<file path="config.mk">
export PLATFORM = asap7
export DESIGN_NAME = led_mode_ctrl
export DESIGN_NICKNAME = d
export VERILOG_FILES = /design/src/rtl/led_mode_ctrl_pkg.sv /design/src/rtl/led_mode_ctrl_channel.sv /design/src/rtl/led_mode_ctrl.sv
export SDC_FILE = /design/constraint.sdc
export NUM_CORES = 1
export LEC_CHECK = 0
export BUFFER_PORTS_ARGS = -buffer_cell BUFx2_ASAP7_75t_R
export CAP_MARGIN = 40
export CELL_PAD_IN_SITES_DETAIL_PLACEMENT = 1
export CELL_PAD_IN_SITES_GLOBAL_PLACEMENT = 2
export CORE_ASPECT_RATIO = 1.2
export CORE_MARGIN = 1.5
export CORE_UTILIZATION = 38
export CORNER = BC
export CTS_BUF_LIST = BUFx16f_ASAP7_75t_R
export CTS_CLUSTER_DIAMETER = 15
export CTS_CLUSTER_SIZE = 25
export DETAILED_ROUTE_END_ITERATION = 7
export PLACE_DENSITY_LB_ADDON = 0.1
export RECOVER_POWER = 25
export SLEW_MARGIN = 20
export SYNTH_ARGS = -nofsm -noshare
export SYNTH_HDL_FRONTEND = slang
export SYNTH_HIERARCHICAL = 1
export SYNTH_MINIMUM_KEEP_SIZE = 0
export SYNTH_SLANG_ARGS = --single-unit
</file>
<file path="constraint.sdc">
# times in ps, capacitances in fF
create_clock -name clock -period 240 [get_ports clock]
set_input_delay 48 -clock clock [delete_from_list [all_inputs] [get_ports clock]]
set_output_delay 48 -clock clock [all_outputs]
set_load 3 [all_outputs]
</file>
<file path="src/rtl/led_mode_ctrl_pkg.sv">
// Shared types and constants for the multi-channel LED mode controller.
package led_mode_ctrl_pkg;

  typedef enum logic [1:0] {
    LED_MODE_OFF        = 2'd0,
    LED_MODE_BLINK_SLOW = 2'd1,
    LED_MODE_BLINK_FAST = 2'd2,
    LED_MODE_ON         = 2'd3
  } led_mode_t;

  localparam int CLOCK_HZ               = 50_000_000;
  localparam int FAST_TICK_CYCLES_50MHZ = 5_000_000;  // 100 ms at 50 MHz
  localparam int SLOW_TICK_MULT_DEFAULT = 4;

  // One step around the mode ring; fwd=1 is "next", fwd=0 is "prev".
  function automatic led_mode_t mode_step(input led_mode_t m, input logic fwd);
    led_mode_t r;
    case (m)
      LED_MODE_OFF:        r = fwd ? LED_MODE_BLINK_SLOW : LED_MODE_ON;
      LED_MODE_BLINK_SLOW: r = fwd ? LED_MODE_BLINK_FAST : LED_MODE_OFF;
      LED_MODE_BLINK_FAST: r = fwd ? LED_MODE_ON         : LED_MODE_BLINK_SLOW;
      LED_MODE_ON:         r = fwd ? LED_MODE_OFF        : LED_MODE_BLINK_FAST;
      default:             r = LED_MODE_OFF;
    endcase
    return r;
  endfunction

endpackage

</file>
<file path="src/rtl/led_mode_ctrl_channel.sv">
// One LED channel: mode register plus registered LED output driven from the mode.
module led_channel
  import led_mode_ctrl_pkg::*;
(
  input  logic clock,
  input  logic reset_s2_n,
  input  logic next_en,
  input  logic prev_en,
  input  logic fast_tick,
  input  logic slow_tick,
  output logic led
);

  led_mode_t mode_q, mode_d;
  logic      led_q, led_d;

  always_comb begin
    mode_d = mode_q;
    led_d  = led_q;
    // LED update uses the mode as it stands this cycle, so a simultaneous press
    // only affects the LED one edge later.
    case (mode_q)
      LED_MODE_OFF:        led_d = 1'b0;
      LED_MODE_ON:         led_d = 1'b1;
      LED_MODE_BLINK_SLOW: if (slow_tick) led_d = ~led_q;
      LED_MODE_BLINK_FAST: if (fast_tick) led_d = ~led_q;
      default: begin
        led_d  = 1'b0;
        mode_d = LED_MODE_OFF;
      end
    endcase
    if (next_en)      mode_d = mode_step(mode_q, 1'b1);
    else if (prev_en) mode_d = mode_step(mode_q, 1'b0);
  end

  always_ff @(posedge clock or negedge reset_s2_n) begin
    if (!reset_s2_n) begin
      mode_q <= LED_MODE_OFF;
      led_q  <= 1'b0;
    end else begin
      mode_q <= mode_d;
      led_q  <= led_d;
    end
  end

  assign led = led_q;

endmodule

</file>
<file path="src/rtl/led_mode_ctrl.sv">
// Multi-channel LED mode controller: shared tick generator, channel select, per-channel mode FSMs.
module led_mode_ctrl
  import led_mode_ctrl_pkg::*;
#(
  parameter  int LED_COUNT        = 4,
  parameter  int FAST_TICK_CYCLES = FAST_TICK_CYCLES_50MHZ,
  parameter  int SLOW_TICK_MULT   = SLOW_TICK_MULT_DEFAULT,
  localparam int SEL_W            = (LED_COUNT > 1) ? $clog2(LED_COUNT) : 1
) (
  input  logic                 clock,
  input  logic                 reset_s2_n,
  input  logic                 next_pressed,
  input  logic                 prev_pressed,
  input  logic                 select_pressed,
  output logic [LED_COUNT-1:0] led,
  output logic [SEL_W-1:0]     sel
);

  localparam int FC_W = $clog2(FAST_TICK_CYCLES);
  localparam int SC_W = $clog2(SLOW_TICK_MULT);

  logic [FC_W-1:0]      fast_cnt_q, fast_cnt_d;
  logic [SC_W-1:0]      slow_cnt_q, slow_cnt_d;
  logic [SEL_W-1:0]     sel_q, sel_d;
  logic                 fast_tick, slow_tick;
  logic [LED_COUNT-1:0] next_en, prev_en, led_w;

  assign fast_tick = (fast_cnt_q == FC_W'(FAST_TICK_CYCLES - 1));
  assign slow_tick = fast_tick && (slow_cnt_q == SC_W'(SLOW_TICK_MULT - 1));

  always_comb begin
    fast_cnt_d = fast_tick ? '0 : fast_cnt_q + 1'b1;
    slow_cnt_d = slow_cnt_q;
    if (fast_tick) slow_cnt_d = slow_tick ? '0 : slow_cnt_q + 1'b1;
    sel_d = sel_q;
    if (select_pressed)
      sel_d = (sel_q == SEL_W'(LED_COUNT - 1)) ? '0 : sel_q + 1'b1;
  end

  always_ff @(posedge clock or negedge reset_s2_n) begin
    if (!reset_s2_n) begin
      fast_cnt_q <= '0;
      slow_cnt_q <= '0;
      sel_q      <= '0;
    end else begin
      fast_cnt_q <= fast_cnt_d;
      slow_cnt_q <= slow_cnt_d;
      sel_q      <= sel_d;
    end
  end

  // Select wins over next/prev; next and prev together cancel.
  for (genvar i = 0; i < LED_COUNT; i++) begin : g_ch
    assign next_en[i] = next_pressed & ~prev_pressed & ~select_pressed & (sel_q == SEL_W'(i));
    assign prev_en[i] = prev_pressed & ~next_pressed & ~select_pressed & (sel_q == SEL_W'(i));

    led_channel u_ch (
      .clock      (clock),
      .reset_s2_n (reset_s2_n),
      .next_en    (next_en[i]),
      .prev_en    (prev_en[i]),
      .fast_tick  (fast_tick),
      .slow_tick  (slow_tick),
      .led        (led_w[i])
    );
  end

  assign led = led_w;
  assign sel = sel_q;

endmodule

</file>
After elaboration in Yosys (flattened, before gate mapping)
Cells that the tools add are included.
Widths: inputs -> output; s select.
{"block": "totals", "reg_bits": 39, "in_bits": 5, "out_inout_bits": 6, "wordCells": 103}
{"block": "op_classes", "n_addsub": 3, "eq_ne": 25, "n_mux": 31, "bitwise_logic": 19, "reduce_logical": 14}
{"operator": "$pmux 2 s4", "count": 8}
{"operator": "$add 23x1->23 const B", "count": 1}
{"operator": "$eq 23x23->1 const B", "count": 1}
{"operator": "$mux 23", "count": 1}
{"operator": "$eq 2x2->1 const B", "count": 11}
{"operator": "$mux 2", "count": 10}
{"operator": "$ne 2x2->1 const B", "count": 8}
{"operator": "$pmux 1 s4", "count": 4}
{"operator": "$and 1x1->1", "count": 12}
{"operator": "$eq 2x1->1 const B", "count": 5}
{"operator": "$logic_not 2->1", "count": 5}
{"operator": "$mux 1", "count": 8}
{"operator": "$reduce_and 2->1", "count": 4}
{"operator": "$reduce_bool 2->1", "count": 4}
{"operator": "$not 1->1", "count": 7}
{"operator": "$add 2x1->2 const B", "count": 2}
{"operator": "$logic_and 1x1->1", "count": 1}

Longest topological paths before layout
Gate-level depths: netlist of the first run.
{"block": "logic_depth", "ltp_word": 6, "depth_mapped": 7}

By module
Netlist of the first run, hierarchy kept.
{"module": "led_mode_ctrl", "instances": 1, "cells_per_inst": 139, "area_per_inst_um2": 21.301}
{"module": "led_channel", "instances": 4, "cells_per_inst": 18, "area_per_inst_um2": 2.522}

Worst setup path before layout of the first run
Ideal clock, no wire load.
{"block": "synth_path", "kind": "register to register", "startpoint": "register fast_cnt_q[0]", "endpoint": "register g_ch[0].u_ch.led_q", "setup_time_ps": 5.3, "arrival_ps": 237.2, "setup_slack_ps": -2.5, "stages_incl_launch_ff": 8, "n_path_buf": 0, "synth_period_minus_slack_ps": 242.5, "path_cell_list": "DFFASRHQNx1 -> OR5x1 -> OR3x1 -> OR4x2 -> INVx1 -> OAI21x1 -> AO32x1 -> AO21x2"}
{"block": "synth_via", "elab_chain_len": 4, "word_cells_on_any_way": 5, "classes_between": "3 x eq/ne; 2 x reduce/logical"}
{"element": "start, declared", "line_no": "led_mode_ctrl.sv:22", "source": "logic [FC_W-1:0] fast_cnt_q, fast_cnt_d;"}
{"element": "start signal, assigned", "line_no": "led_mode_ctrl.sv:46", "source": "fast_cnt_q <= fast_cnt_d;"}
{"element": "$eq 23x23->1 *", "line_no": "led_mode_ctrl.sv:28", "source": "assign fast_tick = (fast_cnt_q == FC_W'(FAST_TICK_CYCLES - 1));"}
{"element": "net fast_tick", "line_no": "led_mode_ctrl.sv:25", "source": "logic fast_tick, slow_tick;"}
{"element": "$logic_and 1x1->1", "line_no": "led_mode_ctrl.sv:29", "source": "assign slow_tick = fast_tick && (slow_cnt_q == SC_W'(SLOW_TICK_MULT - 1));"}
{"element": "$ne 2x2->1 (no line)"}
{"element": "$reduce_and 2->1 (no line) *"}
{"element": "end signal, assigned", "line_no": "led_mode_ctrl_channel.sv:42", "source": "led_q <= led_d;"}
{"element": "end, declared", "line_no": "led_mode_ctrl_channel.sv:15", "source": "logic led_q, led_d;"}
Mark *: on every way through the listed nets, which the timed path passes. The rest lies on a longest branch.
A chain may end at the register's enable or synchronous reset.

Worst setup path in the final report of the first run
{"block": "layout_path", "startpoint": "register fast_cnt_q[18]", "endpoint": "register g_ch[0].u_ch.led_q"}
{"block": "layout_via", "elab_chain_len": 4, "word_cells_on_any_way": 5, "classes_between": "3 x eq/ne; 2 x reduce/logical"}
{"element": "$eq 23x23->1", "line_no": "led_mode_ctrl.sv:28"}
{"element": "$logic_and 1x1->1", "line_no": "led_mode_ctrl.sv:29"}
{"element": "net slow_tick", "line_no": "led_mode_ctrl.sv:25"}
{"element": "$ne 2x2->1 (no line)"}
{"element": "$reduce_and 2->1 (no line)"}
The timed path passes the listed nets, and every way through them passes these cells.

==> flow_summary.yaml, run 1 <==
detailed_routing:
  drc: 0
  num_vias: 1980
  dr.pass1.iters: 2
  wl_per_cell_um: 1.547
  wirelength_um: 529
  via_per_inst: 5.789
  drtIter0Drc: 21
  final_antenna_net_count: 0
logic_synthesis:
  yosysSeqAreaShare_pct: 47.10
  synth_seq_cells: 39
  synth.cell_area_um2: 31.39
  async_flop_share_pct: 100.0
  synth_ff_type: "DFFASRHQNx1"
  syn_area_per_cell_um2: 0.1488
  synth_cell_type_count: 30
  synthCells: 211
  yosys_warnings: 36
hold_path:
  hold_class: "in2async"
die:
  die_w_um: 11.30
  initial_utilization_pct: 39.09
  core-area_um2: 80.31
  ios: 11
  die_h_um: 12.96
  design.die.area_um2: 146.3
  rows: 36
power:
  p_sw_uw: 266.0
  power.total_uw: 827.5
  power_switching_share_pct: 32.15
  p_leak_nw: 20.06
  clkPwrFrac_pct: 36.2
  intPower_uw: 561.4
  combPwrFrac_pct: 26.0
  p_seq_share_pct: 37.7
  peakVddDrop_uv: 5348
  p_per_area_mw_per_mm2: 21750
sta:
  rsz0062_at_grt: "no"
  finalSetupTns_ps: 0
  finalCriticalPeriod_ps: 229.6
  slew_headroom_pct: 60.98
  finClkSkew_ps: 2.029
  slew_viol_final: 0
  setup_violations: 0
  worstMarginPinSlew_ps: 124.9
  hold_viol: 0
  post-route-period-util_pct: 95.65
  clock.fmax_mhz: 4356
  hold_ws_ps: 39.28
clocking:
  cts_max_path_buffers: 2
  cts_setup_buffers: 0
  holdBufCountCts: 0
  insertion_delay_ps: 32
  cts_made_buffers: 5
  clkSinkCount: 39
  ctsResizeCount: 0
  cts_tree: "built"
  clk_pin_slew_worst_paths_ps: 8
  htreeDepth: 2
  cts_root_buf: "BUFx16f"
worst_setup_path:
  rr_startpoint: "fast_cnt_q[18]"
  critPathLaunchType: "flip-flop"
  path_max_fanout: 8
  cp.arrival_ps: 256
  cp-startpoint: "fast_cnt_q[18]"
  end_kind: "flip-flop"
  criticalPathCategory: "reg2reg"
  required_ps: 266
grt:
  grt_pass1_vias: 1912
  globalRouteTotalUtil_pct: 4.832
  grt_pass1_wl_um: 902
  grt_max_degree: 40
  grt_overflow: 0
final_layout:
  nNetsFinal: 274
  drive_gt1_share_pct: 28.89
  nFillCells: 515
  diodes: 0
  regArea_um2: 14.78
  multi_input_area_um2: 14.03
  syn_to_final_growth_pct: 21.18
status:
  status: "finished, final reports clean"
place:
  io_buffers: 10
  routabilityCongestion: 0.5289
  place_hpwl_um: 411.5
flow_run:
  drv_cap: 0
## power groups by stage
stage               Clock [mW]  Combinational (mW)  Sequential (mW)
CTS                      0.304               0.217            0.314
global route             0.310               0.227            0.318
detailed placement           0               0.217            0.316
finish                   0.300               0.215            0.312
floorplan                    0               0.196            0.297
global placement             0               0.215            0.316
## kinds of logic after synthesis
logic type | count (synthesis) | share of synthesized area (%)
compound gates | 31 | 11.43
xor+xnor | 24 | 12.63
buf+inv | 44 | 7.524
flops | 39 | 47.10
other cells | 5 | 0.6967
simple gates | 68 | 20.62
## final timing paths
| path | end | slack, ps | depth (start not counted) |
|---|---|---|---|
| max | g_ch[0].u_ch/led | 10 | 7 |
| min | fast_cnt_q[5] | 39 | 1 |
| max reg2reg | g_ch[0].u_ch/led | 10 | 7 |
| min reg2reg | g_ch[3].u_ch/mode_q[1] | 40 | 1 |
| max in group asynchronous | g_ch[2].u_ch/mode_q[1] | 177 | 1 |
| min in group clock | sel[0] | 39 | 2 |
## area by class of cell
class | count | share of cell area [%]
flip-flops and latches | 39 | 38.87
multi-input cells | 123 | 36.87
well taps | 72 | 5.519
inverters | 40 | 5.098
tie cells | 39 | 4.484
repair buffers | 21 | 4.446
clock buffers | 5 | 4.216
clock inverters | 3 | 0.4983
## sequential cells by signal, summed over array words and instances, names as in the netlist
name              cells
sel                   2
g_ch.u_ch/mode_q      8
fast_cnt_q           23
g_ch.u_ch/led         4
slow_cnt_q            2
## synth_stat cells, drive strengths merged (2+ instances only)
master     count  area [um2]
OR5            6      0.6998
OR2            5      0.4374
TIEHI          5      0.2187
DFFASRHQN     39       14.78
OR4           11       1.137
OA211          2      0.2333
INV           40       1.925
XOR2           6      0.9623
XNOR2         18       3.003
OR3           14       1.312
NAND2          2      0.1750
NOR2           8      0.6998
AO21          10      0.9914
BUF            4      0.4374
AND3          16       1.400
AO22           4      0.5249
OAI21          9       1.050
AO32           4      0.4666
AND2           4      0.3499
## critical path, stage by stage (launching register included)
cell,delay (ps)
DFFASRHQNx1,41
OR4x1,32
OR5x1,39
OR5x1,38
NOR2x1,23
INVx1,9
AO32x1,23
AO21x2,18
## metal layers
metal,share of wire (%),global-route usage [%],up-vias,routed length (um)
M7,0,0,-,0
M6,0,0,0,0
M5,2.1,1.479,0,11
M4,3.6,1.308,12,19
M3,54,10.41,48,284
M2,40,10.23,1156,214
M1,-,-,764,-
## cells in the final DEF, fill, tap and decap left out, drive strengths merged
master | netlist | final
AND2 | 4 | 4
AND3 | 16 | 16
AND4 | 1 | 1
AO21 | 10 | 10
AO22 | 4 | 4
AO32 | 4 | 4
BUF | 4 | 26
DFFASRHQN | 39 | 39
INV | 40 | 43
NAND2 | 2 | 2
NOR2 | 8 | 8
NOR3 | 1 | 1
OA21 | 1 | 1
OA211 | 2 | 2
OA31 | 1 | 1
OAI21 | 9 | 9
OR2 | 5 | 5
OR3 | 14 | 14
OR4 | 11 | 11
OR5 | 6 | 6
TIEHI | 5 | 39
XNOR2 | 18 | 18
XOR2 | 6 | 6
## through the flow
step,utilization [%],std cells,worst slack [ps],cell area [um2]
after floorplan,-,245,4.863,32.89
after global placement,45.13,334,13.91,36.25
after detailed placement,45.13,334,12.13,36.25
after CTS,47.37,342,9.926,38.04
after global routing,47.37,342,2.736,38.04
final,47.37,342,10.44,38.04
Note: power is estimated with default switching activity, not from simulation.
==> run 2, diff against run 1 <==
Settings changed: CORE_UTILIZATION 38 to 40, CTS_BUF_LIST BUFx16f_ASAP7_75t_R to BUFx2_ASAP7_75t_R, SYNTH_HIERARCHICAL 1 to not set, SYNTH_MINIMUM_KEEP_SIZE 0 to not set.
==> run 2 against run 1 <==
Compared with the run above:
- count of clock-buffer cells in the layout rose by 1
- area after synthesis fell by 3.0%
- final area down 7.3%
- die area down 5.9%
- fmax shrank 0.85%
==> flow_summary.yaml, run 2 <==
logic_synthesis:
  synth_cell_type_count: 29
  synth.top_cells.by_count: "DFFASRHQNx1, INVx1, XNOR2x2"
  yosys_warnings: 1
  synth_top_cell_by_area: "DFFASRHQNx1"
  synthTopCellsByArea: "DFFASRHQNx1, XNOR2x2, XOR2x2"
  synth.cell_area_um2: 30.46
  synth_ff_type: "DFFASRHQNx1"
  synthCells: 189
  synth_seq_cells: 39
  yosysSeqAreaShare_pct: 48.54
  yosys.area.top_type_share_pct: 48.54
  syn_area_per_cell_um2: 0.1612
  async_flop_share_pct: 100.0
  yosysMostFrequentCell: "DFFASRHQNx1"
detailed_routing:
  drc: 0
  wl_m3_um: 293
  dr.pass1.iters: 3
  drtIter0Drc: 34
  via_per_inst: 6.013
  wirelength_um: 542
  final_antenna_net_count: 0
  num_vias: 1864
  m2_length_um: 210
  wl_per_cell_um: 1.748
  wl_m4_um: 27
clocking:
  clkSinkCount: 39
  cts_max_path_buffers: 2
  clk_pin_slew_worst_paths_ps: 25
  cts_root_buf: "BUFx2"
  cts_made_buffers: 5
  cts_tree: "built"
  htreeDepth: 2
  cts_setup_buffers: 0
  ctsResizeCount: 0
  holdBufCountCts: 0
  insertion_delay_ps: 38
sta:
  clock.fmax_mhz: 4319
  worstMarginPinSlew_ps: 130.4
  finClkSkew_ps: 3.269
  slew_viol_final: 0
  slew_headroom_pct: 59.25
  finalCriticalPeriod_ps: 231.5
  setup_violations: 0
  rsz0062_at_grt: "no"
  hold_viol: 0
  finalSetupTns_ps: 0
  post-route-period-util_pct: 96.47
final_layout:
  nFillCells: 453
  drive_gt1_share_pct: 28.93
  layout_common_cells: "DFFASRHQNx1, TIEHIx1, INVx1"
  largest_register_ff_count: 23
  syn_to_final_growth_pct: 15.80
  diodes: 0
  regMostFlops: "fast_cnt_q"
  finalInstanceArea_um2: 35.27
  nNetsFinal: 247
die:
  ios: 11
  die_w_um: 10.97
  design.die.area_um2: 137.7
  rows: 34
  initial_utilization_pct: 41.80
  core-area_um2: 72.87
  die_h_um: 12.56
grt:
  grt_max_degree: 40
  grt_overflow: 0
  grt_pass1_wl_um: 896
  globalRouteTotalUtil_pct: 4.973
  grt_pass1_vias: 1831
place:
  io_buffers: 10
  placed_cell_area_um2: 34.76
  routabilityCongestion: 0.5223
  place_hpwl_um: 415.5
worst_setup_path:
  crit_family: "simple AND/OR/NAND/NOR gates"
  criticalPathCategory: "reg2reg"
  rr_startpoint: "fast_cnt_q[3]"
  cp_slowest_stage_delay_ps: 51
  critPathLaunchType: "flip-flop"
  end_kind: "flip-flop"
  path_cells: "OR5x1 -> OR5x2 -> NOR2x1 -> AND3x1 -> XNOR2x2"
  required_ps: 266
  path_buf_inv: 0
  cp.arrival_ps: 258
  cp-startpoint: "fast_cnt_q[3]"
  path_max_fanout: 6
  critPathSlowestCell: "OR5x2"
flow_run:
  drv_cap: 0
status:
  status: "finished, final reports clean"
hold_path:
  hold_class: "in2reg"
  min_from: "select_pressed"
power:
  p_per_area_mw_per_mm2: 18540
  p_leak_nw: 16.79
  peakVddDrop_uv: 3909
run 2: cell count changes after synthesis, sizes merged, moves of 4 or more:
cell and change:
OR4 -7, AND3 -10, AO21 -5, XOR2 +5
TIEHI -4, BUF +4, INV -21, AO22 -4
NOR2 +9
run 2: final cells by class:
type,count,area (um2),share of cell area (%)
flip-flops and latches,39,14.78,41.92
multi-input cells,122,14.20,40.26
clock inverters,1,0.07290,0.2067
well taps,68,1.983,5.622
tie cells,39,1.706,4.837
inverters,19,0.8311,2.356
clock buffers,6,0.4374,1.240
repair buffers,16,1.254,3.555
run 2: metrics by stage:
stage	util (%)	hold WS [ps]	power, mW	setup slack (ps)	std cells
after floorplan	-	31.10	0.5247	17.33	227
after global placement	47.70	44.45	0.5430	18.75	303
after detailed placement	47.70	46.16	0.5484	12.98	303
after CTS	48.40	27.56	0.6604	9.382	310
after global routing	48.40	26.27	0.6817	2.167	310
final	48.40	29.02	0.6538	8.469	310
run 2: logic make-up (layout without fill, tap and decap cells):
kind of cell	Yosys count	count (layout)	share of synthesized area (%)
xor gates and xnor gates	32	32	16.99
and+or+nand+nor	66	66	20.25
DFF	39	39	48.54
buffers and inverters	27	42	4.691
AOI/OAI and AO/OA	24	24	9.382
other	1	39	0.1436
run 2: routing by layer:
layer / vias up / part of all wire, % / GRT usage [%]
M7: - / 0 / 0
M6: 0 / 0 / 0
M5: 0 / 2.0 / 1.374
M4: 11 / 5.0 / 1.664
M3: 59 / 54 / 10.78
M2: 1104 / 39 / 10.18
M1: 690 / - / -
run 2: power by group:
| group | switching (mW) | internal [mW] |
|---|---|---|
| Sequential | 0.0635 | 0.249 |
| Clock | 0.0780 | 0.0359 |
| Combinational | 0.0930 | 0.135 |
run 2: path summary, 6_finish.rpt:
check	endpoint	slack, ps	cells after the start
worst min-delay path	sel[0]	29	2
worst min register to register	fast_cnt_q[0]	46	1
max in group asynchronous	g_ch[1].u_ch.mode_q[1]	183	1
min in group asynchronous	fast_cnt_q[12]	30	1
worst max register to register	fast_cnt_q[21]	8	5
worst max-delay path	fast_cnt_q[21]	8	5
==> run 3, diff against run 2 <==
Settings changed: CORE_ASPECT_RATIO 1.2 to 0.75.
==> run 3 against run 2 <==
Compared with the run above:
- sequential power barely moved
- non-clock buffer count unchanged
- core utilization fell by 0.71 points
- sequential share of layout area rose by 0.42 points
- final area is 0.99% lower
- sequential cell count stayed put
- combinational power about the same
- critical path depth unchanged
- largest cell class unchanged
- highest routed layer unchanged
==> flow_summary.yaml, run 3 (same netlist as run 2, synthesis figures left out) <==
status:
  status: "finished, final reports clean"
grt:
  grt_pass1_wl_um: 888
  globalRouteTotalUtil_pct: 5.048
  grt_max_degree: 40
  grt_overflow: 0
  grt_pass1_vias: 1824
detailed_routing:
  wirelength_um: 542
  drtIter0Drc: 65
  dr.pass1.iters: 3
  wl_per_cell_um: 1.825
  drc: 0
  num_vias: 1908
  final_antenna_net_count: 0
  via_per_inst: 6.424
die:
  initial_utilization_pct: 41.60
  design.die.area_um2: 138.0
  rows: 27
  die_w_um: 13.08
  core-area_um2: 73.22
  die_h_um: 10.56
  ios: 11
power:
  p_per_area_mw_per_mm2: 18980
  peakVddDrop_uv: 4996
  power.total_uw: 662.9
  p_leak_nw: 16.82
clocking:
  cts_tree: "built"
  cts_setup_buffers: 0
  clkSinkCount: 39
  htreeDepth: 2
  insertion_delay_ps: 39
  clk_pin_slew_worst_paths_ps: 27
  ctsResizeCount: 0
  cts_root_buf: "BUFx2"
  holdBufCountCts: 0
  cts_made_buffers: 5
  cts_max_path_buffers: 2
final_layout:
  layout_common_cells: "DFFASRHQNx1, TIEHIx1, INVx1"
  diodes: 0
  multi_input_area_um2: 14.20
  largest_register_ff_count: 23
  regArea_um2: 14.78
  regMostFlops: "fast_cnt_q"
  nFillCells: 459
  nNetsFinal: 247
  syn_to_final_growth_pct: 14.65
  drive_gt1_share_pct: 29.22
place:
  place_ws_ps: 14.54
  place_hpwl_um: 405.7
  routabilityCongestion: 0.5374
  io_buffers: 10
worst_setup_path:
  end_kind: "flip-flop"
  path_max_fanout: 6
  required_ps: 267
  cp.arrival_ps: 259
  criticalPathCategory: "reg2reg"
  critPathLaunchType: "flip-flop"
sta:
  post-route-period-util_pct: 96.71
  finClkSkew_ps: 3.748
  hold_viol: 0
  hold_ws_ps: 28.90
  worst_slack_ps: 7.902
  slew_headroom_pct: 60.16
  finalCriticalPeriod_ps: 232.1
  setup_violations: 0
  worstMarginPinSlew_ps: 127.5
  finalSetupTns_ps: 0
  rsz0062_at_grt: "no"
  slew_viol_final: 0
  clock.fmax_mhz: 4309
hold_path:
  hold_class: "in2reg"
flow_run:
  drv_cap: 0
-- run 3: final cells by class --
type	instances	share of cell area (%)
clock buffers	7	1.461
clock inverters	1	0.1670
inverters	19	2.380
multi-input cells	122	40.67
flip-flops and latches	39	42.34
well taps	54	4.509
tie cells	39	4.885
repair buffers	16	3.591
-- run 3: through the flow --
step	instances	instance area (um2)	util, %
2_1_floorplan	227	32.12	-
3_3_place_gp	289	34.35	46.91
3_5_place_dp	289	34.35	46.91
4_1_cts	297	34.92	47.69
5_1_grt	297	34.92	47.69
6_report	297	34.92	47.69
-- run 3: path summary, 6_finish.rpt --
path                                 from                      to  slack, ps  cells after the start
min in group asynchronous      reset_s2_n        g_ch[2].u_ch.led         29                      1
max                         fast_cnt_q[3]          fast_cnt_q[21]          8                      5
max in group asynchronous      reset_s2_n  g_ch[3].u_ch.mode_q[0]        185                      1
max reg2reg                 fast_cnt_q[3]          fast_cnt_q[21]          8                      5
min reg2reg                 fast_cnt_q[0]           fast_cnt_q[0]         47                      1
min                        select_pressed                  sel[0]         29                      2
-- run 3: per-layer routing --
layer / global-route usage, % / vias up / wire, um
M1: - / 691 / -
M2: 11.64 / 1141 / 238
M3: 10.01 / 61 / 265
M4: 1.553 / 15 / 24
M5: 1.322 / 0 / 13
M6: 0 / 0 / 0
M7: 0 / - / 0
-- run 3: worst max-delay path: stages, from the launching register on --
cell	delay, ps
DFFASRHQNx1	51
OR5x1	46
OR5x2	52
NOR2x1	25
AND3x1	22
XNOR2x2	21
-- run 3: report_power, final --
group          total (mW)  switching [mW]  internal, mW  leakage, nW
combinational       0.229          0.0939         0.135         12.2
clock               0.122          0.0817        0.0402        0.337
sequential          0.312          0.0636         0.249         4.27
total               0.663           0.239         0.424         16.8
